Note: the PDK is modified. The flow below ran on ASAP7 with modified .lib files, in which the cells' delays, pin capacitances and power were randomly rescaled. The results are therefore not those of the original ASAP7. The other PDK files (.lef, .gds, wire RC) are unchanged.

===== src/rtl/alu_share_arbiter.sv =====
// +--------------------------------------------------------------------------+
// | alu_share_arbiter: round-robin share of one external ALU among NUM_REQ   |
// | requesters, two-stage (issue/result) pipeline with valid/ready on both   |
// | sides. Optional macro ALU_ARB_PERF_CNT_EN adds per-requester stall       |
// | counters.                                                                |
// | Revision: 1.0                                                            |
// +--------------------------------------------------------------------------+
`default_nettype none

`ifndef XLEN
`define XLEN 32
`endif

package HighLevelControl;
  typedef enum logic [3:0] {
    ADD  = 4'd0,
    SUB  = 4'd1,
    AND  = 4'd2,
    OR   = 4'd3,
    XOR  = 4'd4,
    SLL  = 4'd5,
    SRL  = 4'd6,
    SRA  = 4'd7,
    SLT  = 4'd8,
    SLTU = 4'd9
  } aluOperation;
endpackage

module alu_share_arbiter #(
  parameter  int NUM_REQ = 2,
  parameter  int CNT_W   = 32,
  localparam int IDW     = $clog2(NUM_REQ),
  localparam int OPW     = $bits(HighLevelControl::aluOperation)
) (
  input  logic                         clk,
  input  logic                         reset,
  input  logic [NUM_REQ-1:0]           ReqValid,
  output logic [NUM_REQ-1:0]           ReqReady,
  input  logic [NUM_REQ*OPW-1:0]       ReqOperation,
  input  logic [NUM_REQ*`XLEN-1:0]     ReqOperandA,
  input  logic [NUM_REQ*`XLEN-1:0]     ReqOperandB,
  output logic                         RspValid,
  input  logic                         RspReady,
  output logic [IDW-1:0]               RspId,
  output logic [`XLEN-1:0]             RspResult,
  output logic [3:0]                   RspFlags,
  output HighLevelControl::aluOperation AluOperation,
  output logic [`XLEN-1:0]             AluOperandA,
  output logic [`XLEN-1:0]             AluOperandB,
  input  logic [`XLEN-1:0]             AluResult,
  input  logic                         Zero,
  input  logic                         oVerflow,
  input  logic                         Negative,
  input  logic                         Carry,
  output logic [NUM_REQ*CNT_W-1:0]     PerfStall
);

  logic               r_s1_valid;
  logic [IDW-1:0]     r_s1_id;
  logic [OPW-1:0]     r_s1_op;
  logic [`XLEN-1:0]   r_s1_a;
  logic [`XLEN-1:0]   r_s1_b;
  logic [IDW-1:0]     r_last;

  logic               w_s2_free;
  logic               w_s1_free;
  logic               w_any;
  logic               w_accept;
  logic [IDW-1:0]     w_gidx;
  logic [NUM_REQ-1:0] w_grant;

  logic [OPW-1:0]     w_req_op [NUM_REQ];
  logic [`XLEN-1:0]   w_req_a  [NUM_REQ];
  logic [`XLEN-1:0]   w_req_b  [NUM_REQ];

  for (genvar gi = 0; gi < NUM_REQ; gi++) begin : g_unpack
    assign w_req_op[gi] = ReqOperation[gi*OPW +: OPW];
    assign w_req_a[gi]  = ReqOperandA[gi*`XLEN +: `XLEN];
    assign w_req_b[gi]  = ReqOperandB[gi*`XLEN +: `XLEN];
  end

  assign w_s2_free = ~RspValid | RspReady;
  assign w_s1_free = ~r_s1_valid | w_s2_free;
  assign w_accept  = w_any & w_s1_free;

  // Search starts just after the last accepted requester; first valid wins.
  always_comb begin
    w_any  = 1'b0;
    w_gidx = '0;
    for (int k = 1; k <= NUM_REQ; k++) begin
      for (int i = 0; i < NUM_REQ; i++) begin
        if (!w_any && ReqValid[i] && (i == (int'(r_last) + k) % NUM_REQ)) begin
          w_any  = 1'b1;
          w_gidx = IDW'(i);
        end
      end
    end
  end

  always_comb begin
    w_grant = '0;
    for (int i = 0; i < NUM_REQ; i++) begin
      w_grant[i] = w_any && (w_gidx == IDW'(i));
    end
  end

  assign ReqReady = w_grant & {NUM_REQ{w_s1_free}};

  // Idle drive is a harmless ADD 0+0 so the ALU never hits its X default arm.
  assign AluOperation = r_s1_valid ? HighLevelControl::aluOperation'(r_s1_op)
                                   : HighLevelControl::ADD;
  assign AluOperandA  = r_s1_valid ? r_s1_a : '0;
  assign AluOperandB  = r_s1_valid ? r_s1_b : '0;

  always_ff @(posedge clk or posedge reset) begin
    if (reset) begin
      r_s1_valid <= 1'b0;
      r_s1_id    <= '0;
      r_s1_op    <= '0;
      r_s1_a     <= '0;
      r_s1_b     <= '0;
      r_last     <= IDW'(NUM_REQ - 1);
      RspValid   <= 1'b0;
      RspId      <= '0;
      RspResult  <= '0;
      RspFlags   <= '0;
    end else begin
      if (w_s2_free) begin
        RspValid <= r_s1_valid;
        if (r_s1_valid) begin
          RspId     <= r_s1_id;
          RspResult <= AluResult;
          RspFlags  <= {Zero, oVerflow, Negative, Carry};
        end
      end
      if (w_s1_free) begin
        r_s1_valid <= w_accept;
        if (w_accept) begin
          r_s1_id <= w_gidx;
          r_s1_op <= w_req_op[w_gidx];
          r_s1_a  <= w_req_a[w_gidx];
          r_s1_b  <= w_req_b[w_gidx];
        end
      end
      if (w_accept) begin
        r_last <= w_gidx;
      end
    end
  end

`ifdef ALU_ARB_PERF_CNT_EN
  for (genvar gi = 0; gi < NUM_REQ; gi++) begin : g_perf
    logic [CNT_W-1:0] r_cnt;
    always_ff @(posedge clk or posedge reset) begin
      if (reset) begin
        r_cnt <= '0;
      end else if (ReqValid[gi] && !ReqReady[gi] && (r_cnt != '1)) begin
        r_cnt <= r_cnt + {{(CNT_W-1){1'b0}}, 1'b1};
      end
    end
    assign PerfStall[gi*CNT_W +: CNT_W] = r_cnt;
  end
`else
  assign PerfStall = '0;
`endif

endmodule

`default_nettype wire

===== config.mk =====
export PLATFORM = asap7
export DESIGN_NAME = alu_share_arbiter
export DESIGN_NICKNAME = d
export VERILOG_FILES = /design/src/rtl/alu_share_arbiter.sv
export SDC_FILE = /design/constraint.sdc
export NUM_CORES = 1
export LEC_CHECK = 0
export BUFFER_PORTS_ARGS = -buffer_cell BUFx2_ASAP7_75t_R
export CORE_UTILIZATION = 45
export CORNER = TC
export CTS_BUF_LIST = BUFx4_ASAP7_75t_R BUFx8_ASAP7_75t_R
export CTS_CLUSTER_DIAMETER = 50
export DETAILED_ROUTE_END_ITERATION = 10
export PLACE_DENSITY = 0.87
export SETUP_SLACK_MARGIN = 30.0
export SLEW_MARGIN = 20
export SYNTH_ARGS = -nofsm -noshare
export SYNTH_HDL_FRONTEND = slang
export SYNTH_SLANG_ARGS = --single-unit
export TC_NLDM_LIB_FILES = /design/modified/asap7sc7p5t_AO_RVT_TT_nldm_211120.lib /design/modified/asap7sc7p5t_INVBUF_RVT_TT_nldm_220122.lib /design/modified/asap7sc7p5t_OA_RVT_TT_nldm_211120.lib /design/modified/asap7sc7p5t_SIMPLE_RVT_TT_nldm_211120.lib /design/modified/asap7sc7p5t_SEQ_RVT_TT_nldm_220123.lib

===== constraint.sdc =====
# times in ps, capacitances in fF
create_clock -name clk -period 370 [get_ports clk]
set_clock_uncertainty 20 [all_clocks]
set_input_delay 74 -clock clk [delete_from_list [all_inputs] [get_ports clk]]
set_output_delay 74 -clock clk [all_outputs]
set_load 1 [all_outputs]

===== asap7_excerpts/config.mk =====
# Excerpt of asap7/config.mk
# A value set with ?= is a default, which the design's own settings replace.
export DONT_USE_CELLS          = *x1p*_ASAP7* *xp*_ASAP7*
export DONT_USE_CELLS          += SDF* ICG*
export IO_PLACER_H             ?= M4
export IO_PLACER_V             ?= M5
export MIN_ROUTING_LAYER       ?= M2
export MIN_CLK_ROUTING_LAYER   ?= M4
export MAX_ROUTING_LAYER       ?= M7

===== asap7_excerpts/tech.lef =====
# Excerpt of asap7/lef/asap7_tech_1x_201209.lef
LAYER M2
  TYPE ROUTING ;
  DIRECTION HORIZONTAL ;
  WIDTH 0.018 ;
  PITCH 0.045 0.036 ;
END M2
LAYER M3
  TYPE ROUTING ;
  DIRECTION VERTICAL ;
  PITCH 0.036 ;
  WIDTH 0.018 ;
END M3
LAYER M4
  TYPE ROUTING ;
  DIRECTION HORIZONTAL ;
  PITCH 0.048 ;
  WIDTH 0.024 ;
END M4
LAYER M5
  TYPE ROUTING ;
  DIRECTION VERTICAL ;
  PITCH 0.048 ;
  WIDTH 0.024 ;
END M5
LAYER M6
  TYPE ROUTING ;
  DIRECTION HORIZONTAL ;
  PITCH 0.064 ;
  WIDTH 0.032 ;
END M6
LAYER M7
  TYPE ROUTING ;
  DIRECTION VERTICAL ;
  PITCH 0.064 ;
  WIDTH 0.032 ;
  TYPE ROUTING ;
  DIRECTION VERTICAL ;
END M7
# Excerpt of asap7/lef/asap7sc7p5t_28_R_1x_220121a.lef
SITE asap7sc7p5t
  CLASS CORE ;
  SIZE 0.054 BY 0.270 ;
END asap7sc7p5t

===== asap7_excerpts/setRC.tcl =====
# Excerpt of asap7/setRC.tcl
# Resistance in kohm and capacitance in fF, per um of wire. Final timing uses extracted values instead.
set_layer_rc -layer M2 -resistance 4.62311E-02 -capacitance 1.84542E-01
set_layer_rc -layer M3 -resistance 3.63251E-02 -capacitance 1.53955E-01
set_layer_rc -layer M4 -resistance 2.03083E-02 -capacitance 1.89434E-01
set_layer_rc -layer M5 -resistance 1.93005E-02 -capacitance 1.71593E-01
set_layer_rc -layer M6 -resistance 1.18619E-02 -capacitance 1.76146E-01
set_layer_rc -layer M7 -resistance 1.25311E-02 -capacitance 1.47030E-01
set_wire_rc -signal -resistance 3.23151E-02 -capacitance 1.73323E-01
set_wire_rc -clock -resistance 5.13971E-02 -capacitance 1.44549E-01

===== asap7_excerpts/modified/cells.lib =====
/* Modified .lib (not the original ASAP7 values) */
/* An excerpt, not the whole library; the values are the modified ones that the flow read. Cells:
   for some kinds of gate, the type with the most total area after synthesis. Some cells of the
   worst setup path after synthesis are included. Some of that path's arcs have their delay table,
   with only the index points near the path's slews and loads. Of an arc's conditions, only those
   that set its delay on the path are kept. Further tables are examples, with their first few index
   points only. Units and nominal conditions, the same in each file, are given once. Everything else
   is left out. */
/* /design/modified/asap7sc7p5t_AO_RVT_TT_nldm_211120.lib (modified) */
library (asap7sc7p5t_AO_RVT_TT_nldm_211120) {
  delay_model : table_lookup;
  capacitive_load_unit (1,ff);
  leakage_power_unit : "1pW";
  time_unit : "1ps";
  voltage_unit : "1V";
  nom_voltage : 0.7;
  lu_table_template (delay_template_7x7_x1) {
    variable_1 : input_net_transition;
    variable_2 : total_output_net_capacitance;
  }
  power_lut_template (power_template_7x7_x1) {
    variable_1 : input_transition_time;
    variable_2 : total_output_net_capacitance;
  }
  cell (AO21x2_ASAP7_75t_R) {
    area : 0.10206;
    pin (Y) {
      direction : output;
      function : "(A1 * A2) + (B)";
      timing () {
        related_pin : "B";
        timing_sense : positive_unate;
        timing_type : combinational;
        when : "(!A1 * A2)";
        cell_fall (delay_template_7x7_x1) {
          index_1 ("5, 10");
          index_2 ("2.88, 5.76");
          values ( \
            "19.332, 23.1874", \
            "20.1753, 24.0294" \
          );
        }
      }
    }
    pin (A1) {
      direction : input;
      capacitance : 0.634226;
      rise_capacitance : 0.634226;
      fall_capacitance : 0.625593;
    }
    pin (A2) {
      direction : input;
      capacitance : 0.651852;
      rise_capacitance : 0.651852;
      fall_capacitance : 0.651394;
    }
    pin (B) {
      direction : input;
      capacitance : 0.652588;
      rise_capacitance : 0.644335;
      fall_capacitance : 0.652588;
    }
  }
  cell (AO221x1_ASAP7_75t_R) {
    area : 0.1458;
    leakage_power () {
      value : 82.4097;
    }
    pin (Y) {
      direction : output;
      function : "(A1 * A2) + (B1 * B2) + (C)";
      internal_power () {
        related_pin : "C";
        when : "(!A1 * !A2 * !B1 * !B2)";
        rise_power (power_template_7x7_x1) {
          index_1 ("5, 10, 20");
          index_2 ("0.72, 1.44");
          values ( \
            "0.106946, 0.111246", \
            "0.104377, 0.108492", \
            "0.0993788, 0.102301" \
          );
        }
      }
    }
    pin (A1) {
      direction : input;
      capacitance : 0.537977;
      rise_capacitance : 0.53001;
      fall_capacitance : 0.537977;
    }
    pin (A2) {
      direction : input;
      capacitance : 0.498871;
      rise_capacitance : 0.496347;
      fall_capacitance : 0.498871;
    }
    pin (B1) {
      direction : input;
      capacitance : 0.590333;
      rise_capacitance : 0.590115;
      fall_capacitance : 0.590333;
    }
    pin (B2) {
      direction : input;
      capacitance : 0.552848;
      rise_capacitance : 0.552848;
      fall_capacitance : 0.546522;
    }
    pin (C) {
      direction : input;
      capacitance : 0.54909;
      rise_capacitance : 0.541787;
      fall_capacitance : 0.54909;
    }
  }
}
/* /design/modified/asap7sc7p5t_INVBUF_RVT_TT_nldm_220122.lib (modified) */
library (asap7sc7p5t_INVBUF_RVT_TT_nldm_211120) {
  lu_table_template (delay_template_7x7_x1) {
    variable_1 : input_net_transition;
    variable_2 : total_output_net_capacitance;
  }
  cell (BUFx2_ASAP7_75t_R) {
    area : 0.0729;
    leakage_power () {
      value : 87.3126;
    }
    pin (Y) {
      direction : output;
      function : "A";
      timing () {
        related_pin : "A";
        timing_sense : positive_unate;
        timing_type : combinational;
        cell_fall (delay_template_7x7_x1) {
          index_1 ("10, 20");
          index_2 ("2.88, 5.76, 11.52");
          values ( \
            "22.0635, 27.0637, 36.2585", \
            "25.4781, 30.4147, 39.7064" \
          );
        }
      }
    }
    pin (A) {
      direction : input;
      capacitance : 0.518251;
      rise_capacitance : 0.518251;
      fall_capacitance : 0.518203;
    }
  }
  cell (BUFx6f_ASAP7_75t_R) {
    area : 0.1458;
    pin (Y) {
      direction : output;
      function : "A";
      timing () {
        related_pin : "A";
        timing_sense : positive_unate;
        timing_type : combinational;
        cell_rise (delay_template_7x7_x1) {
          index_1 ("5, 10, 20");
          index_2 ("2.88, 5.76, 11.52");
          values ( \
            "13.9545, 16.2549, 20.2948", \
            "15.5989, 17.8946, 21.9402", \
            "18.7392, 21.0256, 25.0544" \
          );
        }
      }
    }
    pin (A) {
      direction : input;
      capacitance : 1.16678;
      rise_capacitance : 1.16564;
      fall_capacitance : 1.16678;
    }
  }
  cell (INVx1_ASAP7_75t_R) {
    area : 0.04374;
    leakage_power () {
      value : 50.6472;
    }
    pin (Y) {
      direction : output;
      function : "!A";
      timing () {
        related_pin : "A";
        timing_sense : negative_unate;
        timing_type : combinational;
        cell_fall (delay_template_7x7_x1) {
          index_1 ("10, 20");
          index_2 ("0.72, 1.44");
          values ( \
            "6.24755, 8.22928", \
            "8.18594, 10.8332" \
          );
        }
      }
    }
    pin (A) {
      direction : input;
      capacitance : 0.731515;
      rise_capacitance : 0.731515;
      fall_capacitance : 0.731183;
    }
  }
}
/* /design/modified/asap7sc7p5t_OA_RVT_TT_nldm_211120.lib (modified) */
library (asap7sc7p5t_OA_RVT_TT_nldm_211120) {
  lu_table_template (delay_template_7x7_x1) {
    variable_1 : input_net_transition;
    variable_2 : total_output_net_capacitance;
  }
  power_lut_template (power_template_7x7_x1) {
    variable_1 : input_transition_time;
    variable_2 : total_output_net_capacitance;
  }
  cell (OA21x2_ASAP7_75t_R) {
    area : 0.10206;
    leakage_power () {
      value : 192.048;
    }
    pin (Y) {
      direction : output;
      function : "(A1 * B) + (A2 * B)";
      timing () {
        related_pin : "A1";
        timing_sense : positive_unate;
        timing_type : combinational;
        cell_rise (delay_template_7x7_x1) {
          index_1 ("5, 10, 20");
          index_2 ("1.44, 2.88");
          values ( \
            "11.7795, 13.8391", \
            "12.6289, 14.6871", \
            "14.4776, 16.5045" \
          );
        }
      }
      internal_power () {
        related_pin : "B";
        when : "(!A1 * A2)";
        rise_power (power_template_7x7_x1) {
          index_1 ("5, 10");
          index_2 ("1.44, 2.88");
          values ( \
            "0.147604, 0.154736", \
            "0.144457, 0.151375" \
          );
        }
      }
    }
    pin (A1) {
      direction : input;
      capacitance : 0.660074;
      rise_capacitance : 0.651103;
      fall_capacitance : 0.660074;
    }
    pin (A2) {
      direction : input;
      capacitance : 0.69602;
      rise_capacitance : 0.69487;
      fall_capacitance : 0.69602;
    }
    pin (B) {
      direction : input;
      capacitance : 0.681458;
      rise_capacitance : 0.681458;
      fall_capacitance : 0.672482;
    }
  }
}
/* /design/modified/asap7sc7p5t_SIMPLE_RVT_TT_nldm_211120.lib (modified) */
library (asap7sc7p5t_SIMPLE_RVT_TT_nldm_211120) {
  lu_table_template (delay_template_7x7_x1) {
    variable_1 : input_net_transition;
    variable_2 : total_output_net_capacitance;
  }
  cell (AND2x2_ASAP7_75t_R) {
    area : 0.08748;
    leakage_power () {
      value : 155.777;
    }
    pin (Y) {
      direction : output;
      function : "(A * B)";
      timing () {
        related_pin : "A";
        timing_sense : positive_unate;
        timing_type : combinational;
        cell_fall (delay_template_7x7_x1) {
          index_1 ("20, 40");
          index_2 ("1.44, 2.88, 5.76");
          values ( \
            "16.7769, 18.8308, 22.3136", \
            "21.1597, 23.2727, 26.7898" \
          );
        }
      }
    }
    pin (A) {
      direction : input;
      capacitance : 0.531659;
      rise_capacitance : 0.531659;
      fall_capacitance : 0.517113;
    }
    pin (B) {
      direction : input;
      capacitance : 0.578954;
      rise_capacitance : 0.578627;
      fall_capacitance : 0.578954;
    }
  }
  cell (NAND2x1_ASAP7_75t_R) {
    area : 0.08748;
    leakage_power () {
      value : 78.4625;
    }
    pin (Y) {
      direction : output;
      function : "(!A) + (!B)";
      timing () {
        related_pin : "A";
        timing_sense : negative_unate;
        timing_type : combinational;
        cell_rise (delay_template_7x7_x1) {
          index_1 ("5, 10");
          index_2 ("0.72, 1.44, 2.88");
          values ( \
            "6.22626, 8.00478, 11.4737", \
            "7.2555, 9.0924, 12.5497" \
          );
        }
      }
    }
    pin (A) {
      direction : input;
      capacitance : 0.861459;
      rise_capacitance : 0.861459;
      fall_capacitance : 0.829955;
    }
    pin (B) {
      direction : input;
      capacitance : 0.861588;
      rise_capacitance : 0.860293;
      fall_capacitance : 0.861588;
    }
  }
  cell (NOR2x1_ASAP7_75t_R) {
    area : 0.08748;
    leakage_power () {
      value : 58.2646;
    }
    pin (Y) {
      direction : output;
      function : "(!A * !B)";
      timing () {
        related_pin : "A";
        timing_sense : negative_unate;
        timing_type : combinational;
        cell_rise (delay_template_7x7_x1) {
          index_1 ("5, 10, 20");
          index_2 ("0.72, 1.44");
          values ( \
            "6.45732, 8.40936", \
            "7.50346, 9.4709", \
            "9.16443, 11.3537" \
          );
        }
      }
    }
    pin (A) {
      direction : input;
      capacitance : 1.27173;
      rise_capacitance : 1.22395;
      fall_capacitance : 1.27173;
    }
    pin (B) {
      direction : input;
      capacitance : 1.29182;
      rise_capacitance : 1.29182;
      fall_capacitance : 1.28868;
    }
  }
  cell (OR3x1_ASAP7_75t_R) {
    area : 0.08748;
    leakage_power () {
      value : 81.0049;
    }
    pin (Y) {
      direction : output;
      function : "(A) + (B) + (C)";
      timing () {
        related_pin : "A";
        timing_sense : positive_unate;
        timing_type : combinational;
        cell_rise (delay_template_7x7_x1) {
          index_1 ("5, 10");
          index_2 ("0.72, 1.44, 2.88");
          values ( \
            "9.71243, 11.9464, 16.1919", \
            "10.9357, 13.1655, 17.4177" \
          );
        }
      }
    }
    pin (A) {
      direction : input;
      capacitance : 0.585594;
      rise_capacitance : 0.585594;
      fall_capacitance : 0.583518;
    }
    pin (B) {
      direction : input;
      capacitance : 0.547531;
      rise_capacitance : 0.536326;
      fall_capacitance : 0.547531;
    }
    pin (C) {
      direction : input;
      capacitance : 0.547815;
      rise_capacitance : 0.535563;
      fall_capacitance : 0.547815;
    }
  }
  cell (TIEHIx1_ASAP7_75t_R) {
    area : 0.04374;
    leakage_power () {
      value : 0.806686;
    }
    pin (H) {
      direction : output;
      function : "1";
    }
  }
}
/* /design/modified/asap7sc7p5t_SEQ_RVT_TT_nldm_220123.lib (modified) */
library (asap7sc7p5t_SEQ_RVT_TT_nldm_220123) {
  lu_table_template (delay_template_7x7) {
    variable_1 : input_net_transition;
    variable_2 : total_output_net_capacitance;
  }
  power_lut_template (passive_power_template_7x1) {
    variable_1 : input_transition_time;
  }
  cell (DFFASRHQNx1_ASAP7_75t_R) {
    area : 0.37908;
    leakage_power () {
      value : 164.476;
    }
    pin (QN) {
      direction : output;
      function : "IQN";
      timing () {
        related_pin : "CLK";
        timing_sense : non_unate;
        timing_type : rising_edge;
        cell_rise (delay_template_7x7) {
          index_1 ("5, 10");
          index_2 ("0.72, 1.44, 2.88");
          values ( \
            "47.696, 52.5195, 60.4515", \
            "49.3, 54.1219, 62.0593" \
          );
        }
      }
    }
    pin (CLK) {
      direction : input;
      capacitance : 0.430496;
      rise_capacitance : 0.430496;
      fall_capacitance : 0.428819;
      internal_power () {
        when : "(!D * !RESETN * !SETN * !QN)";
        rise_power (passive_power_template_7x1) {
          index_1 ("5, 10, 20");
          values ( \
            "0.237642, 0.235056, 0.230713" \
          );
        }
      }
    }
    pin (D) {
      direction : input;
      capacitance : 0.522361;
      rise_capacitance : 0.522361;
      fall_capacitance : 0.519642;
    }
    pin (RESETN) {
      direction : input;
      capacitance : 0.688005;
      rise_capacitance : 0.688005;
      fall_capacitance : 0.685711;
    }
    pin (SETN) {
      direction : input;
      capacitance : 1.00389;
      rise_capacitance : 1.00183;
      fall_capacitance : 1.00389;
    }
    ff (IQN,IQNN) {
      clear : "!SETN";
      clocked_on : "CLK";
      next_state : "!D";
      preset : "!RESETN";
    }
  }
}

The following results are with the modified .lib, not the original.
Word-level counts from Yosys, hierarchy flattened
Index checks and enable logic that the tools add are counted.
- reductions and logical operators: 16
- muxes and demuxes: 19
- magnitude comparators: 1
- bitwise gates (word level): 10
- equal/unequal tests: 2
- $add $sub $neg: 2
- operator list (kind ; number):
    32-bit 2-to-1 mux ; 8
    32-bit zero test ; 2
    4-bit 2-to-1 mux ; 4
    1-bit logical AND ; 9
    1-bit 2-to-1 mux ; 7
    2-bit equality test, first input constant ; 2
    2-bit AND reduction ; 2
    1-bit zero test ; 3
    1-bit inverter ; 3
    1-bit adder, second input constant ; 2
    1-bit bitwise AND, first input constant ; 2
    2-bit bitwise AND ; 1
    2-bit >= comparator, second input constant ; 1
    1-bit inverter with 2-bit output ; 1
    1-bit OR ; 2
    1-bit bitwise AND ; 1
- output and inout bits: 172
- flip-flop bits (word level): 109

Depth between registers and ports, before layout
- depth in word-level cells: 21
- depth in mapped cells: 7
- gate-level depth less buffers: 4

Worst setup path after synthesis
OpenSTA, ideal clock, no wires.
- path kind: input-to-output
- start: input ReqValid[1]
- end: output ReqReady[0]
- arrival time: 159.3 ps
- required time: 276.0 ps
- buffers on the path: 2
- cell stages on the path: 5
- slack: 116.7 ps
- path through: BUFx6f > INVx1 > AO21x2 > BUFx2 > AND2x2
- longest elaborated chain between the ends: 14
- ends and longest elaborated chain (what ; line ; text):
    start, declared ; 37 ; input logic [NUM_REQ-1:0] ReqValid,
    1-bit logical AND (2 in series) ; 92 ; if (!w_any && ReqValid[i] && (i == (int'(r_last) + k) % NUM_REQ)) begin
    1-bit 2-to-1 mux ; 92 ;
    1-bit zero test ; 92 ;
    1-bit logical AND (2 in series) ; 92 ;
    1-bit 2-to-1 mux ; 92 ;
    1-bit zero test ; 92 ;
    1-bit logical AND (2 in series) ; 92 ;
    1-bit 2-to-1 mux ; 92 ;
    1-bit inverter ; 103 ; w_grant[i] = w_any && (w_gidx == IDW'(i));
    1-bit logical AND * ; 103 ;
    2-bit bitwise AND * ; 107 ; assign ReqReady = w_grant & {NUM_REQ{w_s1_free}};
    end, declared ; 38 ; output logic [NUM_REQ-1:0] ReqReady,
Every way passes the cells marked *; elsewhere a longest branch is shown, timed or not.

Worst setup path after layout
- start: register r_s1_valid
- end: output ReqReady[0]
- longest elaborated chain between the ends: 3
- ends and longest elaborated chain (what ; line ; text):
    start, declared ; 58 ; logic r_s1_valid;
    start signal, assigned ; 137 ; r_s1_valid <= w_accept;
    1-bit inverter ; 83 ; assign w_s1_free = ~r_s1_valid | w_s2_free;
    1-bit OR ; 83 ;
    2-bit bitwise AND ; 107 ;
No other way between the ends.

The excerpt's cells in the synthesized netlist
- cells by type (library cell ; number ; total area (um^2)):
    DFFASRHQNx1 ; 109 ; 41.320
    OA21x2 ; 106 ; 10.818
    AO221x1 ; 68 ; 9.914
    BUFx2 ; 96 ; 6.998
    AND2x2 ; 69 ; 6.036
    NOR2x1 ; 69 ; 6.036
    INVx1 ; 111 ; 4.855
    NAND2x1 ; 39 ; 3.412
    BUFx6f ; 4 ; 0.583
    AO21x2 ; 1 ; 0.102
    OR3x1 ; 1 ; 0.087
    TIEHIx1 ; 1 ; 0.044
    types not in the excerpt (6) ; 24 ; 2.143
    all cells ; 698 ; 92.350

Cell delays on the worst setup path before layout
OpenSTA, ideal clock, no wires.
- path kind: input-to-output
- arrival at the input port: 74.0 ps
- arcs (library cell ; timing arc ; transitions ; input transition (ps) ; output load (fF) ; arc delay (ps)):
    BUFx6f ; A -> Y ; rise -> rise ; 0.0 ; 6.19 ; 14.9
    INVx1 ; A -> Y ; rise -> fall ; 12.7 ; 0.65 ; 6.6
    AO21x2 ; B -> Y ; fall -> fall ; 6.5 ; 3.76 ; 20.8
    BUFx2 ; A -> Y ; fall -> fall ; 12.7 ; 5.10 ; 26.8
    AND2x2 ; A -> Y ; fall -> fall ; 20.4 ; 1.00 ; 16.2
- arrival time: 159.3 ps
- required time: 276.0 ps
- slack: 116.7 ps

The following results are with the modified .lib, not the original.
==> flow_metrics.env <==
export IMPL_status="completed"
export IMPL_synth_comb_area_leader="compound AO/OA/AOI/OAI gates"
export IMPL_final_common_cell="BUFx2"
export IMPL_clkLatencyLatePin_ps=62
export IMPL_die_height_um=16.33
export IMPL_numCtsBuffers=9
export IMPL_dp_slack_ps=55.96
export IMPL_synth_xor_area_share_pct=0
export IMPL_finalSetupTns_ps=0
export IMPL_clockBufferDepth=2
export IMPL_maxSlewViolCount=0
export IMPL_yosysSeqAreaShare_pct=44.74
export IMPL_wl_m2_um=775
export IMPL_grt_pass1_wl_mm=3.600
export IMPL_cp_required_ps=276
export IMPL_first_global_vias=7059
export IMPL_syn_area_sq_um=92.35
export IMPL_first_pass_iters=5
export IMPL_p_switching_w=0.0003194
export IMPL_fin_crit_ps=330.3
export IMPL_die_area_sq_um=266.5
export IMPL_leakage_nw=57.90
export IMPL_drive_gt1_share_pct=47.91
export IMPL_overflow=0
export IMPL_ys_types=18
export IMPL_max_slew_margin_rel_pct=39.85
export IMPL_grt_use_total_pct=10.56
export IMPL_vias=7583
export IMPL_peakVddDrop_mv=1.942
export IMPL_drv_cap=0
export IMPL_yosys_register_bits=109
export IMPL_power_frac_seq_pct=45.3
export IMPL_hold_class="in2reg"
export IMPL_numPortBuffers=284
export IMPL_drtIter0Drc=175
export IMPL_cts_root_buffer="BUFx4"
export IMPL_num_rows=52
export IMPL_start_util_pct=46.14
export IMPL_hold_viol_final=0
export IMPL_crit_path_end_kind="output pin"
export IMPL_mostFrequentLayoutCells="BUFx2 (321), INVx1 (110), DFFASRHQNx1 (109), TIEHIx1 (109), OA21x2 (106)"
export IMPL_period_share_pct=89.28
export IMPL_fmax_mhz=3027
export IMPL_ant_nets=0
export IMPL_drc=0
export IMPL_cts_sinks=109
export IMPL_clkTransAtPathRegs_ps=28
export IMPL_gp_congestion=0.5381
export IMPL_p_comb_share_pct=36.5
export IMPL_core_area_sq_um=200.2
export IMPL_htree_levels=3
export IMPL_wl_per_cell_um=2.027
export IMPL_yosysWarnings=1
export IMPL_grt_max_degree=69
export IMPL_pwr_share_clk_pct=18.2
export IMPL_setup_ws_ps=39.65
export IMPL_die_w_um=16.33
export IMPL_crit_type="reg2out"
export IMPL_rsz0062_at_grt="false"
export IMPL_crit_arrival_ps=236
export IMPL_synth_adder_area_share_pct=0
export IMPL_setup_violations=0
export IMPL_synthSimpleGateAreaFrac_pct=16.96
export IMPL_p_int_w=0.0005192
export IMPL_vias_per_cell=6.288
export IMPL_synthToLayoutAreaGrowth_pct=30.75
export IMPL_swShare_pct=38.09
export IMPL_p_per_area_nw_per_um2=6946
export IMPL_cts_tree="built"
export IMPL_hpwl_mm=1.769
export IMPL_postSynthCellCount=698
export IMPL_diodes=0
export IMPL_routed_wl_mm=2.445
export IMPL_crit_path_max_fanout=4
export IMPL_io_pins=349
export IMPL_fin_nets=1275
export IMPL_cp_start_kind="flip-flop"
export IMPL_fin_util_pct=60.33
export IMPL_dr_wl_m4_um=394
export IMPL_syn_avg_cell_area_sq_um=0.1323
export IMPL_m3_length_mm=1.068
export IMPL_synth_compound_area_share_pct=23.10
export IMPL_tightestPinTransition_ps=192.5
power groups by stage:
stage	sequential (W)	combinational, W	clock [W]
after floorplan	0.000383	0.000216	0
after global placement	0.000387	0.000294	0
after detailed placement	0.000387	0.000298	0
after CTS	0.000380	0.000303	0.000155
after global routing	0.000383	0.000323	0.000165
final	0.000380	0.000306	0.000152
through the flow:
step,std cells,total power (W),hold WS [ps],instance area [sq um]
CTS,1194,0.0008384,0.03406,119.8
global route,1206,0.0008712,3.571,120.8
floorplan,869,0.0005990,30.70,99.84
global placement,1150,0.0006813,32.09,115.7
detailed placement,1152,0.0006855,32.94,116.2
finish,1206,0.0008387,9.262,120.8
cells by family after synthesis:
kind of cell | after synthesis
buffers and inverters | 228
AOI/OAI and AO/OA | 180
other | 2
and+or+nand+nor | 179
DFF | 109
repair_timing:
item                       in CTS  in global routing
pin swaps                       0                  0
setup endpoints to repair      58                 58
hold buffers                   27                 10
setup buffers                   0                  2
gates resized for setup         3                  2
hold endpoints to repair       27                 10
routing by layer:
metal / part of all wire, % / up-vias / GRT usage [%]
M7: 0 / - / 0
M6: 0 / 0 / 0
M5: 8.5 / 0 / 5.292
M4: 16 / 205 / 5.943
M3: 44 / 723 / 19.29
M2: 32 / 3844 / 21.99
M1: - / 2811 / -
layout make-up:
type                            instances  area [sq um]
Inverter                              111         4.870
Clock inverter                          5        0.3645
Multi-Input combinational cell        359         37.00
Tap cell                              104         3.033
Tie cell                              173         7.567
Clock buffer                           10         1.094
Fill cell                             988         79.40
Sequential cell                       109         41.32
Timing Repair Buffer                  335         25.50
state kept, by name, indices dropped and copies added (netlist names):
signal and flops:
RspFlags 4, RspId 1, RspResult 32, RspValid 1, r_last 1, r_s1_a 32
r_s1_b 32, r_s1_id 1, r_s1_op 4, r_s1_valid 1
worst max-delay path: stages (launching register included):
cell and delay, ps:
DFFASRHQNx1 73, BUFx3 27, OR3x1 29, OA21x2 14
AND2x2 12, BUFx2 18
cell usage after synthesis:
master / instances / share of area [%]
OAI21x1: 2 / 0.25
NAND2x1: 39 / 3.7
BUFx2: 96 / 7.6
NOR2x1: 69 / 6.5
INVx1: 111 / 5.3
AND3x1: 1 / 0.095
BUFx3: 16 / 1.5
AO21x2: 1 / 0.11
AND2x2: 69 / 6.5
BUFx4f: 1 / 0.13
OR3x1: 1 / 0.095
AO21x1: 3 / 0.28
OA21x2: 106 / 12
TIEHIx1: 1 / 0.047
AO221x1: 68 / 11
DFFASRHQNx1: 109 / 45
BUFx6f: 4 / 0.63
TIELOx1: 1 / 0.047
final timing paths:
path | startpoint | to | slack (ps) | depth (start not counted)
max | r_s1_valid$_DFFE_PP0P_ | ReqReady[0] | 40 | 5
min | ReqValid[0] | r_s1_valid$_DFFE_PP0P_ | 9 | 3
max reg2reg | r_s1_valid$_DFFE_PP0P_ | r_s1_a[31]$_DFFE_PP0P_ | 83 | 7
min reg2reg | RspValid$_DFFE_PP0P_ | RspValid$_DFFE_PP0P_ | 31 | 1
max in group asynchronous | reset | r_s1_b[5]$_DFFE_PP0P_ | 197 | 3
min in group asynchronous | reset | RspResult[12]$_DFFE_PP0P_ | 10 | 2
Note: power is estimated with default switching activity, not from simulation.
